File: src/rtl/tick_timer_pkg.sv
// Shared opcodes, channel state type and system clock constant for the tick timer.
package tick_timer_pkg;

  localparam int unsigned SYSCLK_HZ = 32'd100_000_000;

  localparam logic [2:0] OP_LOAD           = 3'd0;
  localparam logic [2:0] OP_START_ONESHOT  = 3'd1;
  localparam logic [2:0] OP_START_PERIODIC = 3'd2;
  localparam logic [2:0] OP_STOP           = 3'd3;
  localparam logic [2:0] OP_CLEAR_FLAG     = 3'd4;

  typedef enum logic {
    CH_IDLE = 1'b0,
    CH_RUN  = 1'b1
  } ch_state_e;

endpackage

File: src/rtl/tick_prescaler.sv
// Shared tick prescaler: while enabled, emits a one-cycle tick every prescale_i+1
// cycles; the counter is held at zero and the tick is low while disabled.
module tick_prescaler #(
  parameter int PRESCALE_W = 20
) (
  input  logic                  clk,
  input  logic                  reset,
  input  logic                  en_i,
  input  logic [PRESCALE_W-1:0] prescale_i,
  output logic                  tick_o
);

  logic [PRESCALE_W-1:0] cnt_q;
  logic [PRESCALE_W-1:0] cnt_d;
  logic                  tick_q;
  logic                  tick_d;

  // '>=' lets a lowered divisor wrap on the next edge instead of running on to overflow.
  always_comb begin
    if (!en_i) begin
      cnt_d  = {PRESCALE_W{1'b0}};
      tick_d = 1'b0;
    end else if (cnt_q >= prescale_i) begin
      cnt_d  = {PRESCALE_W{1'b0}};
      tick_d = 1'b1;
    end else begin
      cnt_d  = cnt_q + PRESCALE_W'(1);
      tick_d = 1'b0;
    end
  end

  always_ff @(posedge clk) begin
    if (!reset) begin
      cnt_q  <= {PRESCALE_W{1'b0}};
      tick_q <= 1'b0;
    end else begin
      cnt_q  <= cnt_d;
      tick_q <= tick_d;
    end
  end

  assign tick_o = tick_q;

endmodule

File: src/rtl/tick_timer_ctrl.sv
// Multi-channel tick timer: one shared prescaler feeds NUM_CH countdown channels
// that expire in one-shot or periodic mode and raise sticky interrupt flags.
module tick_timer_ctrl
  import tick_timer_pkg::*;
#(
  parameter  int NUM_CH     = 4,
  parameter  int CNT_W      = 16,
  parameter  int PRESCALE_W = 20,
  localparam int CH_W       = (NUM_CH > 1) ? $clog2(NUM_CH) : 1
) (
  input  logic                  clk,
  input  logic                  reset,
  input  logic [PRESCALE_W-1:0] prescale,
  input  logic                  cfg_we,
  input  logic [CH_W-1:0]       cfg_ch,
  input  logic [2:0]            cfg_op,
  input  logic [CNT_W-1:0]      cfg_data,
  output logic                  tick_out,
  output logic [NUM_CH-1:0]     ch_busy,
  output logic [NUM_CH-1:0]     ch_expire,
  output logic [NUM_CH-1:0]     ch_flag,
  output logic                  irq
);

  logic any_run_s;

  assign any_run_s = |ch_busy;

  tick_prescaler #(
    .PRESCALE_W(PRESCALE_W)
  ) u_prescaler (
    .clk       (clk),
    .reset     (reset),
    .en_i      (any_run_s),
    .prescale_i(prescale),
    .tick_o    (tick_out)
  );

  for (genvar g = 0; g < NUM_CH; g++) begin : g_ch
    ch_state_e        state_q;
    logic [CNT_W-1:0] reload_q;
    logic [CNT_W-1:0] count_q;
    logic             periodic_q;
    logic             expire_q;
    logic             flag_q;
    logic             sel_s;
    logic             load_s;
    logic             start_s;
    logic             stop_s;
    logic             clear_s;
    logic             last_s;

    assign sel_s = cfg_we && (cfg_ch == CH_W'(g));

    always_comb begin
      load_s  = 1'b0;
      start_s = 1'b0;
      stop_s  = 1'b0;
      clear_s = 1'b0;
      if (sel_s) begin
        case (cfg_op)
          OP_LOAD:           load_s  = 1'b1;
          OP_START_ONESHOT,
          OP_START_PERIODIC: start_s = 1'b1;
          OP_STOP:           stop_s  = 1'b1;
          OP_CLEAR_FLAG:     clear_s = 1'b1;
          default:           load_s  = 1'b0;
        endcase
      end else begin
        load_s = 1'b0;
      end
    end

    // A START or STOP in the same cycle outranks the tick, so the final tick is lost.
    assign last_s = (state_q == CH_RUN) && tick_out && !start_s && !stop_s &&
                    (count_q <= CNT_W'(1));

    always_ff @(posedge clk) begin
      if (!reset) begin
        state_q    <= CH_IDLE;
        reload_q   <= {CNT_W{1'b0}};
        count_q    <= {CNT_W{1'b0}};
        periodic_q <= 1'b0;
        expire_q   <= 1'b0;
        flag_q     <= 1'b0;
      end else begin
        expire_q <= last_s;
        if (load_s) begin
          reload_q <= cfg_data;
        end
        case (state_q)
          CH_IDLE: begin
            if (start_s) begin
              state_q    <= CH_RUN;
              count_q    <= reload_q;
              periodic_q <= (cfg_op == OP_START_PERIODIC);
            end
          end
          CH_RUN: begin
            if (start_s) begin
              count_q    <= reload_q;
              periodic_q <= (cfg_op == OP_START_PERIODIC);
            end else if (stop_s) begin
              state_q <= CH_IDLE;
            end else if (last_s) begin
              if (periodic_q) begin
                count_q <= reload_q;
              end else begin
                count_q <= {CNT_W{1'b0}};
                state_q <= CH_IDLE;
              end
            end else if (tick_out) begin
              count_q <= count_q - CNT_W'(1);
            end
          end
          default: state_q <= CH_IDLE;
        endcase
        if (last_s) begin
          flag_q <= 1'b1;
        end else if (clear_s) begin
          flag_q <= 1'b0;
        end
      end
    end

    assign ch_busy[g]   = (state_q == CH_RUN);
    assign ch_expire[g] = expire_q;
    assign ch_flag[g]   = flag_q;
  end

  assign irq = |ch_flag;

endmodule

File: config.mk
export PLATFORM = ihp-sg13g2
export DESIGN_NAME = tick_timer_ctrl
export DESIGN_NICKNAME = d
export VERILOG_FILES = /design/src/rtl/tick_timer_pkg.sv /design/src/rtl/tick_prescaler.sv /design/src/rtl/tick_timer_ctrl.sv
export SDC_FILE = /design/constraint.sdc
export NUM_CORES = 1
export LEC_CHECK = 0
export BUFFER_PORTS_ARGS = -buffer_cell sg13g2_buf_2
export CORE_ASPECT_RATIO = 0.5
export CORE_UTILIZATION = 25
export DETAILED_ROUTE_END_ITERATION = 8
export PLACE_DENSITY_LB_ADDON = 0.12
export SETUP_SLACK_MARGIN = 0.02
export SYNTH_ARGS = -nofsm -noshare
export SYNTH_HDL_FRONTEND = slang
export SYNTH_SLANG_ARGS = --single-unit
File: constraint.sdc
create_clock -name clk -period 3.4 [get_ports clk]
set_clock_uncertainty 0.15 [all_clocks]
set_input_delay 1.02 -clock clk [delete_from_list [all_inputs] [get_ports clk]]
set_output_delay 1.02 -clock clk [all_outputs]
set_load 0.02 [all_outputs]
Word-level counts from Yosys, hierarchy flattened. Cells that the tools add are included.

Register bits: 165. Input bits: 44.

Order comparisons: 5. Muxes and demuxes: 85. Reduce and logical (&&, ||, !) cells: 43. Add/subtract/negate cells: 5. Bitwise operators: 6. Equality and inequality tests: 19.

Operators with widths (count): 2-to-1 mux 16 bit (24); case mux 16 bit (2 select lines) (4); <= comparator 16 x 1 -> 1 bit, second input constant (4); subtractor 16 x 1 -> 16 bit, second input constant (4); 2-to-1 mux 1 bit (53); adder 20 x 1 -> 20 bit, second input constant (1); >= comparator 20 bit (1); logical AND 1 bit (20); != test 4 x 1 -> 1 bit, second input constant (4); != test 3 bit, second input constant (4); AND reduction 3 bit (4); logical NOT 1 bit (8); != test 2 bit, second input constant (4); case mux 1 bit (2 select lines) (4); nonzero test 2 bit (4); OR reduction 4 bit (2); equality test 3 x 2 -> 1 bit, second input constant (2); NOT 1 bit (6); equality test 2 bit, second input constant (2); equality test 3 x 1 -> 1 bit, second input constant (1); equality test 3 bit, second input constant (1); logical NOT 3 bit (1); OR reduction 3 bit (1); equality test 2 x 1 -> 1 bit, second input constant (1); other kinds (3) (3).

Depth between registers and ports, before layout. Gate-level depths: netlist of run 1.

Word-level depth: 12. Depth in mapped cells: 11.

Hierarchy. From an unflattened synthesis of run 1, not the netlist that was laid out.

Cells, all modules: 1172. Area total of the unflattened synthesis: 17398.4 µm².

By module, submodules not included: tick_timer_ctrl (instances 1, area an instance 14959.9 µm², cells an instance 1008); tick_prescaler (instances 1, area an instance 2438.5 µm², cells an instance 164).

Worst setup path after synthesis of run 1. Ideal clock, no wire load.

Kind: input to register. From: input port cfg_op[2]. To: register g_ch[3].reload_q[6]. Setup slack: 1.167 ns. Data required time: 3.133 ns. Arrival: 1.966 ns. Cell stages on the path: 8. Cell sequence: buf_4 > or2_1 > buf_2 > or3_1 > buf_1 > buf_2 > mux2_1 > and2_1.

Cells in the longest elaborated chain, start to end: 3.

Ends and longest elaborated chain: from (decl) (RTL line tick_timer_ctrl.sv:16) `input logic [2:0] cfg_op,`; logical NOT 3 bit (RTL line tick_timer_ctrl.sv:61) `case (cfg_op)`; 2-to-1 mux 1 bit (RTL line tick_timer_ctrl.sv:61); 2-to-1 mux 1 bit (RTL line tick_timer_ctrl.sv:60) `if (sel_s) begin`; to (signal assigned) (RTL line tick_timer_ctrl.sv:81) `reload_q <= {CNT_W{1'b0}};`; to (signal assigned) (RTL line tick_timer_ctrl.sv:89) `reload_q <= cfg_data;`; to (decl) (RTL line tick_timer_ctrl.sv:41) `logic [CNT_W-1:0] reload_q;`.

Every way passes these cells. A chain may end at the register's enable or synchronous reset.

Final worst setup path of run 1.
From: input port cfg_ch[0]. To: register g_ch[2].count_q[10].

Cells in the longest elaborated chain, start to end: 11.

Ends and longest elaborated chain: from (decl) (RTL line tick_timer_ctrl.sv:15) `input logic [CH_W-1:0] cfg_ch,`; equality test 2 bit * (RTL line tick_timer_ctrl.sv:53) `assign sel_s = cfg_we && (cfg_ch == CH_W'(g));`; logical AND 1 bit * (RTL line tick_timer_ctrl.sv:53); 2-to-1 mux 1 bit (RTL line tick_timer_ctrl.sv:60); logical NOT 1 bit (RTL line tick_timer_ctrl.sv:75) `assign last_s = (state_q == CH_RUN) && tick_out && !start_s && !stop_s &&`; logical AND 1 bit (3 in a row) (RTL line tick_timer_ctrl.sv:75); 2-to-1 mux 16 bit (RTL line tick_timer_ctrl.sv:105) `end else if (last_s) begin`; 2-to-1 mux 16 bit (RTL line tick_timer_ctrl.sv:103) `end else if (stop_s) begin`; 2-to-1 mux 16 bit (RTL line tick_timer_ctrl.sv:100) `if (start_s) begin`; case mux 16 bit (2 select lines) (RTL line tick_timer_ctrl.sv:91) `case (state_q)`; to (signal assigned) (RTL line tick_timer_ctrl.sv:95) `count_q <= reload_q;`; to (signal assigned) (RTL line tick_timer_ctrl.sv:101) `count_q <= reload_q;`; to (signal assigned) (RTL line tick_timer_ctrl.sv:107) `count_q <= reload_q;`; to (decl) (RTL line tick_timer_ctrl.sv:42) `logic [CNT_W-1:0] count_q;`.

Mark *: on every way between the ends. The rest lies on a longest branch, timed or not. The select of a mux whose other input is x is not followed.

==> reports/qor.yml, run 1 <==
run_status:
  outcome: "finished, violations left"
  violations: "fanout limit"
global_route:
  grt_max_degree: 17
  overflow: 0
  antenna_found_initial: 0
  grt_pass1_vias: 8991
  grt_pass1_wl_microns: 62400
  grt_util_all_layers_pct: 5.90
power:
  power.total_w: 0.00570
  cellLeakagePower_nw: 3110
  pwr_density_cell_nw_per_um2: 270
  sw_frac_of_total_pct: 16.0
  peakVddDrop_v: 0.00612
  clkPwrFrac_pct: 50.6
  p_comb_share_pct: 2.8
  p_sw_w: 0.000914
  pwr-share-seq_pct: 46.5
  intPower_w: 0.00478
clock_tree:
  cts_buffers: 49
  cts_resized: 0
  clockRootBuffer: "buf_16"
  cts_buffer_depth: 3
  h-tree-depth: 5
  cts_tree: "built"
  clkTransAtPathRegs_ps: 20
  postCtsSetupBuffers: 0
  clock_sinks: 165
  ctsHoldBuffers: 0
  clk_latency_ps: 300
sta:
  finalHoldViolCount: 0
  worst_pin_slew_ps: 744
  tns_ps: 0
  layout_min_cycle_time_ps: 2670
  rsz0062_at_grt: "no"
  fmax_mhz: 374
  setup_viol: 0
  relSlewSlack_pct: 70.3
  period_share_pct: 78.6
  maxSlewViolCount: 0
  drv_fanout: 1
worst_setup_path:
  path_common_cell: "buf_1"
  path_delay_family: "simple AND/OR/NAND/NOR gates"
  cp_slowest_stage_delay_ps: 630
  critPathCaptureType: "flip-flop"
  critPathKind: "in -> reg"
  cp-start-kind: "primary input"
  slowest_stage: "nor4_1"
  crit_arrival_ps: 2690
  critPathMaxFanout: 8
  crit_chain: "buf_2, buf_1, nor3_2, nor4_1, buf_1, nor2_2, a22oi_1, o21ai_1"
  cp.required_ps: 3420
  crit_buf_inv: 3
synth:
  synth.avg_cell_area_sq_um: 15.2
  synth-seq-area-share_pct: 45.9
  syn_inst: 1156
  synth_area_sq_um: 17600
  synth_cell_types: 36
  synth_seq_cells: 165
  ys.flop_type: "dfrbpq_1"
  yosys_warnings: 1
detailed_routing:
  dr.pass1.iters: 5
  vias_per_cell: 6.10
  finalWirelength_microns: 41000
  vias: 8641
  ant_nets: 0
  drt_iter0_markers: 363
  drc_errors: 0
  routedWlPerCell_microns: 29.0
die:
  fp.dieH_microns: 223
  initial_core_util_pct: 25.4
  core_area_sq_um: 69400
  io_pins: 58
  fp.dieArea_sq_um: 91400
  die_x_microns: 410
  rows: 49
  nWellTaps: 0
place:
  dp_hpwl_microns: 31600
  globalplace.congestion: 0.462
  placed_area_sq_um: 18900
  portBuffers: 57
run:
  maxCapViolations: 0
layout:
  drive_gt1_share_pct: 9.68
  antenna_cells: 0
  syn2layout_area_growth_pct: 20.0
  finalNetCount: 1457
  fin_area_sq_um: 21100
hold_path:
  hp-class: "reg -> reg"
sequential cells by signal, summed over array words and instances, names as in the netlist:
register,cells
g_ch.periodic_q,4
g_ch.count_q,64
u_prescaler.tick_o,1
g_ch.state_q,4
g_ch.flag_q,4
u_prescaler.cnt_q,20
g_ch.reload_q,64
g_ch.expire_q,4
synthesized netlist by cell type, types with 33 or more instances:
master    instances  area share (%)
nor3_1           74             3.8
and2_1           50             2.6
a22oi_1          57             3.5
nand2b_1         70             3.6
nor2_1           58             2.4
o21ai_1         114             5.9
nand2_1         108             4.4
buf_1            55             2.3
a21oi_1         123             6.3
dfrbpq_1        165              46
nand3_1          36             1.9
inv_1            33             1.0
tightest hold or removal path: cells and delay by family, from the launching register on:
kind | cells | cell delay, ps
flip-flops | 1 | 170
AND/OR/NAND/NOR | 1 | 40
AO/OA/AOI/OAI | 1 | 50
cell families (layout without fill, tap and decap cells):
logic type,count (synthesis),count (layout),synth area share [%]
and+or+nand+nor,505,505,26.4
AOI/OAI and AO/OA,310,310,17.0
DFF,165,165,45.9
buffers and inverters,136,232,7.14
xor gates and xnor gates,23,23,1.89
muxes,16,16,1.65
other,1,165,0.0412
worst paths after layout:
path	slack, ps	startpoint	depth (start not counted)	to
setup / recovery	730	cfg_ch[0]	8	g_ch[2].count_q[10]$_SDFFE_PN0P_
hold / removal	140	g_ch[1].count_q[15]$_SDFFE_PN0P_	2	g_ch[1].count_q[15]$_SDFFE_PN0P_
setup reg to reg	1160	g_ch[2].count_q[8]$_SDFFE_PN0P_	7	g_ch[2].count_q[10]$_SDFFE_PN0P_
hold reg to reg	140	g_ch[1].count_q[15]$_SDFFE_PN0P_	2	g_ch[1].count_q[15]$_SDFFE_PN0P_
layout make-up:
class                           instances  area [sq um]
Clock buffer                           49          2220
Clock inverter                          5          27.2
Fill cell                            4688         48300
Inverter                               33           180
Multi-Input combinational cell        854          8270
Sequential cell                       165          8080
Tie cell                              165          1200
Timing Repair Buffer                  145          1160
routing by layer:
metal | share of wire [%] | global-route usage, % | wire, microns | up-vias
Metal5 | 0 | 0 | 0 | -
Metal4 | 1.7 | 0.0950 | 711 | 0
Metal3 | 46 | 9.90 | 18800 | 122
Metal2 | 52 | 14.1 | 21500 | 3987
Metal1 | - | - | - | 4532
power by group through the flow:
stage	sequential, W	clock, W	combinational [W]
floorplan	0.00267	0	0.000104
global placement	0.00267	0	0.000160
detailed placement	0.00267	0	0.000162
CTS	0.00265	0.00293	0.000162
global route	0.00265	0.00302	0.000183
finish	0.00265	0.00288	0.000162
metrics by stage:
step,util (%),instances,setup WS (ps),hold WS (ps)
5_1_grt,30.4,1416,703,158
3_5_place_dp,27.2,1362,495,140
4_1_cts,30.4,1416,855,127
2_1_floorplan,-,1320,1170,117
3_3_place_gp,27.2,1362,557,139
6_report,30.4,1416,728,142
cells in the final DEF, fill, tap and decap left out, drive strengths merged, types with 7 or more instances in the layout:
cell type	instances
nor2b	17
or3	9
nand2b	70
a221oi	9
o21ai	114
nand2	115
a21oi	124
nor2	61
nor4	21
inv	38
dfrbpq	165
nor3	85
buf	194
and2	50
or4	7
xnor2	19
mux2	16
tiehi	165
nand4	20
nand3	36
a22oi	57
No activity file was read; power rests on OpenSTA's default activity.
==> run 2: changes to the inputs <==
==> constraint.sdc (replaced) <==
create_clock -name clk -period 2.78 [get_ports clk]
set_clock_uncertainty 0.15 [all_clocks]
set_input_delay 0.834 -clock clk [delete_from_list [all_inputs] [get_ports clk]]
set_output_delay 0.834 -clock clk [all_outputs]
set_load 0.02 [all_outputs]
==> reports/qor.yml, run 2 (synthesis results as in run 1) <==
global_route:
  antenna_found_initial: 0  # unchanged
  grt_util_all_layers_pct: 5.88  # was 5.90%
  overflow: 0  # unchanged
  grt_pass1_wl_microns: 62300  # was 62400 microns
  grt_max_degree: 17  # unchanged
  grt_pass1_vias: 9041  # was 8991
sta:
  setup_viol: 0  # unchanged
  rsz0062_at_grt: "no"  # unchanged
  layout_min_cycle_time_ps: 2280
  fmax_mhz: 439
  setup_ws_ps: 503  # was 728 ps
  whs_ps: 145  # was 142 ps
  finalHoldViolCount: 0  # unchanged
  maxSlewViolCount: 0  # unchanged
  relSlewSlack_pct: 81.8  # was 70.3%
  tns_ps: 0  # unchanged
  period_share_pct: 81.9
  drv_fanout: 1  # unchanged
  worst_pin_slew_ps: 457  # was 744 ps
detailed_routing:
  dr.pass1.iters: 4  # was 5
  finalWirelength_microns: 41000  # about the same
  drc_errors: 0  # unchanged
  ant_nets: 0  # unchanged
  vias: 8574  # was 8641
  vias_per_cell: 6.00  # was 6.10
  drt_iter0_markers: 312  # was 363
  routedWlPerCell_microns: 28.7  # was 29.0 microns
layout:
  finalNonFillerCells: 1428  # was 1416
  drive_gt1_share_pct: 10.3  # was 9.68%
  finalNetCount: 1469  # was 1457
  fin_area_sq_um: 21200  # was 21100 sq um
  layout_common_cells: "dfrbpq_1, tiehi, a21oi_1, o21ai_1, nand2_1"  # unchanged
  syn2layout_area_growth_pct: 20.6  # was 20.0%
  largest_registers: "g_ch.count_q x64, g_ch.reload_q x64, u_prescaler.cnt_q x20"  # unchanged
  seq_area_sq_um: 8080  # unchanged
  fillers: 4684  # was 4688
  multi_input_area_sq_um: 8270  # unchanged
  antenna_cells: 0  # unchanged
worst_setup_path:
  crit_arrival_ps: 2290  # was 2690 ps
  reg2reg_depth: 8  # was 7
  path_delay_family: "simple AND/OR/NAND/NOR gates"  # unchanged
  r2r_end: "g_ch[1].count_q[8]$_SDFFE_PN0P_"  # was g_ch[2].count_q[10]$_SDFFE_PN0P_
  rrSetupSlack_ps: 860  # was 1160 ps
  critPathCaptureType: "flip-flop"  # unchanged
  startpoint: "cfg_op[2]"  # was cfg_ch[0]
  crit_buf_inv: 4  # was 3
  cp-start-kind: "primary input"  # unchanged
  critPathMaxFanout: 8  # unchanged
  critPathKind: "in -> reg"  # unchanged
  reg2reg_from: "u_prescaler.tick_o$_SDFF_PN0_"  # was g_ch[2].count_q[8]$_SDFFE_PN0P_
  cp.required_ps: 2790  # was 3420 ps
  slowest_stage: "nand4_1"  # was nor4_1
  cp_slowest_stage_delay_ps: 300  # was 630 ps
  crit_chain: "buf_2, buf_1, nor2b_2, nand4_1, and3_1, buf_2, buf_1, nor3_1, o21ai_1, a21oi_1"  # was buf_2, buf_1, nor3_2, nor4_1, buf_1, nor2_2, a22oi_1, o21ai_1
run:
  maxCapViolations: 0  # unchanged
place:
  portBuffers: 57  # unchanged
  dp_hpwl_microns: 31700  # was 31600 microns
  dpl.cell_count: 1374  # was 1362
  dp_slack_ps: 217  # was 495 ps
  globalplace.congestion: 0.463  # was 0.462
  placed_area_sq_um: 19000  # was 18900 sq um
die:
  die_x_microns: 410  # unchanged
  core_area_sq_um: 69400  # unchanged
  rows: 49  # unchanged
  io_pins: 58  # unchanged
  initial_core_util_pct: 25.4  # unchanged
  fp.dieH_microns: 223  # unchanged
  nWellTaps: 0  # unchanged
  fp.dieArea_sq_um: 91400  # unchanged
power:
  cellLeakagePower_nw: 3110  # about the same
  peakVddDrop_v: 0.00426  # was 0.00612 V
  pwr_density_cell_nw_per_um2: 328  # was 270 nW/um^2
hold_path:
  min_path_cells: 2  # unchanged
  hp-class: "reg -> reg"  # unchanged
  hold_path_end: "g_ch[1].count_q[15]$_SDFFE_PN0P_"  # unchanged
  hp-start: "g_ch[1].reload_q[15]$_SDFFE_PN0P_"  # was g_ch[1].count_q[15]$_SDFFE_PN0P_
clock_tree:
  h-tree-depth: 5  # unchanged
  cts_resized: 0  # unchanged
  ctsHoldBuffers: 0  # unchanged
  cts_buffer_depth: 3  # unchanged
  clock_sinks: 165  # unchanged
  postCtsSetupBuffers: 0  # unchanged
  clk_latency_ps: 300  # about the same
  clockRootBuffer: "buf_16"  # unchanged
  cts_buffers: 49  # unchanged
  cts_tree: "built"  # unchanged
  clkTransAtPathRegs_ps: 20  # about the same
run_status:
  violations: "fanout limit"  # unchanged
  outcome: "finished, violations left"  # unchanged
## run 2: cell types whose count changed in the layout (fill, tap and decap cells not counted)
| cell | before | now |
|---|---|---|
| buf_2 | 58 | 68 |
| buf_1 | 87 | 89 |
## run 2: stage by stage
stage / utilization [%] / total power, W
6_report: 30.6 / 0.00697
5_1_grt: 30.6 / 0.00715
4_1_cts: 30.6 / 0.00702
3_5_place_dp: 27.4 / 0.00347
3_3_place_gp: 27.4 / 0.00347
2_1_floorplan: - / 0.00339
## run 2: layout make-up
class / count / share of cell area (%)
Multi-Input combinational cell: 854 / 38.9
Sequential cell: 165 / 38.0
Clock buffer: 49 / 10.5
Timing Repair Buffer: 157 / 5.94
Tie cell: 165 / 5.64
Inverter: 33 / 0.846
Clock inverter: 5 / 0.128
## run 2: worst max path at each step
stage | endpoint | slack, ps | cells after the start
after detailed placement | g_ch[1].count_q[5]$_SDFFE_PN0P_ | 220 | 10
after CTS | g_ch[1].count_q[14]$_SDFFE_PN0P_ | 530 | 10
after floorplan | g_ch[3].reload_q[6]$_SDFFE_PN0P_ | 730 | 8
after global placement | g_ch[1].count_q[4]$_SDFFE_PN0P_ | 280 | 10
after global routing | g_ch[3].count_q[14]$_SDFFE_PN0P_ | 390 | 9
final | g_ch[1].count_q[8]$_SDFFE_PN0P_ | 500 | 10
## run 2: worst register-to-register path, stage by stage (launching register included)
cell	delay, ps
dfrbpq_1	410
buf_1	160
inv_1	100
nor2_1	150
nand4_1	170
a21oi_1	270
buf_2	200
a22oi_1	90
a21oi_1	90
## run 2: power breakdown
part / internal [W] / switching [W]
Sequential: 0.00324 / 0.00000793
Combinational: 0.0000587 / 0.000142
Clock: 0.00256 / 0.000962
Total: 0.00585 / 0.00111
## run 2: layer usage
layer | wire (microns) | vias up | GRT usage [%]
Metal1 | - | 4560 | -
Metal2 | 22000 | 3922 | 14.3
Metal3 | 18700 | 92 | 9.67
Metal4 | 347 | 0 | 0.0427
Metal5 | 0 | - | 0
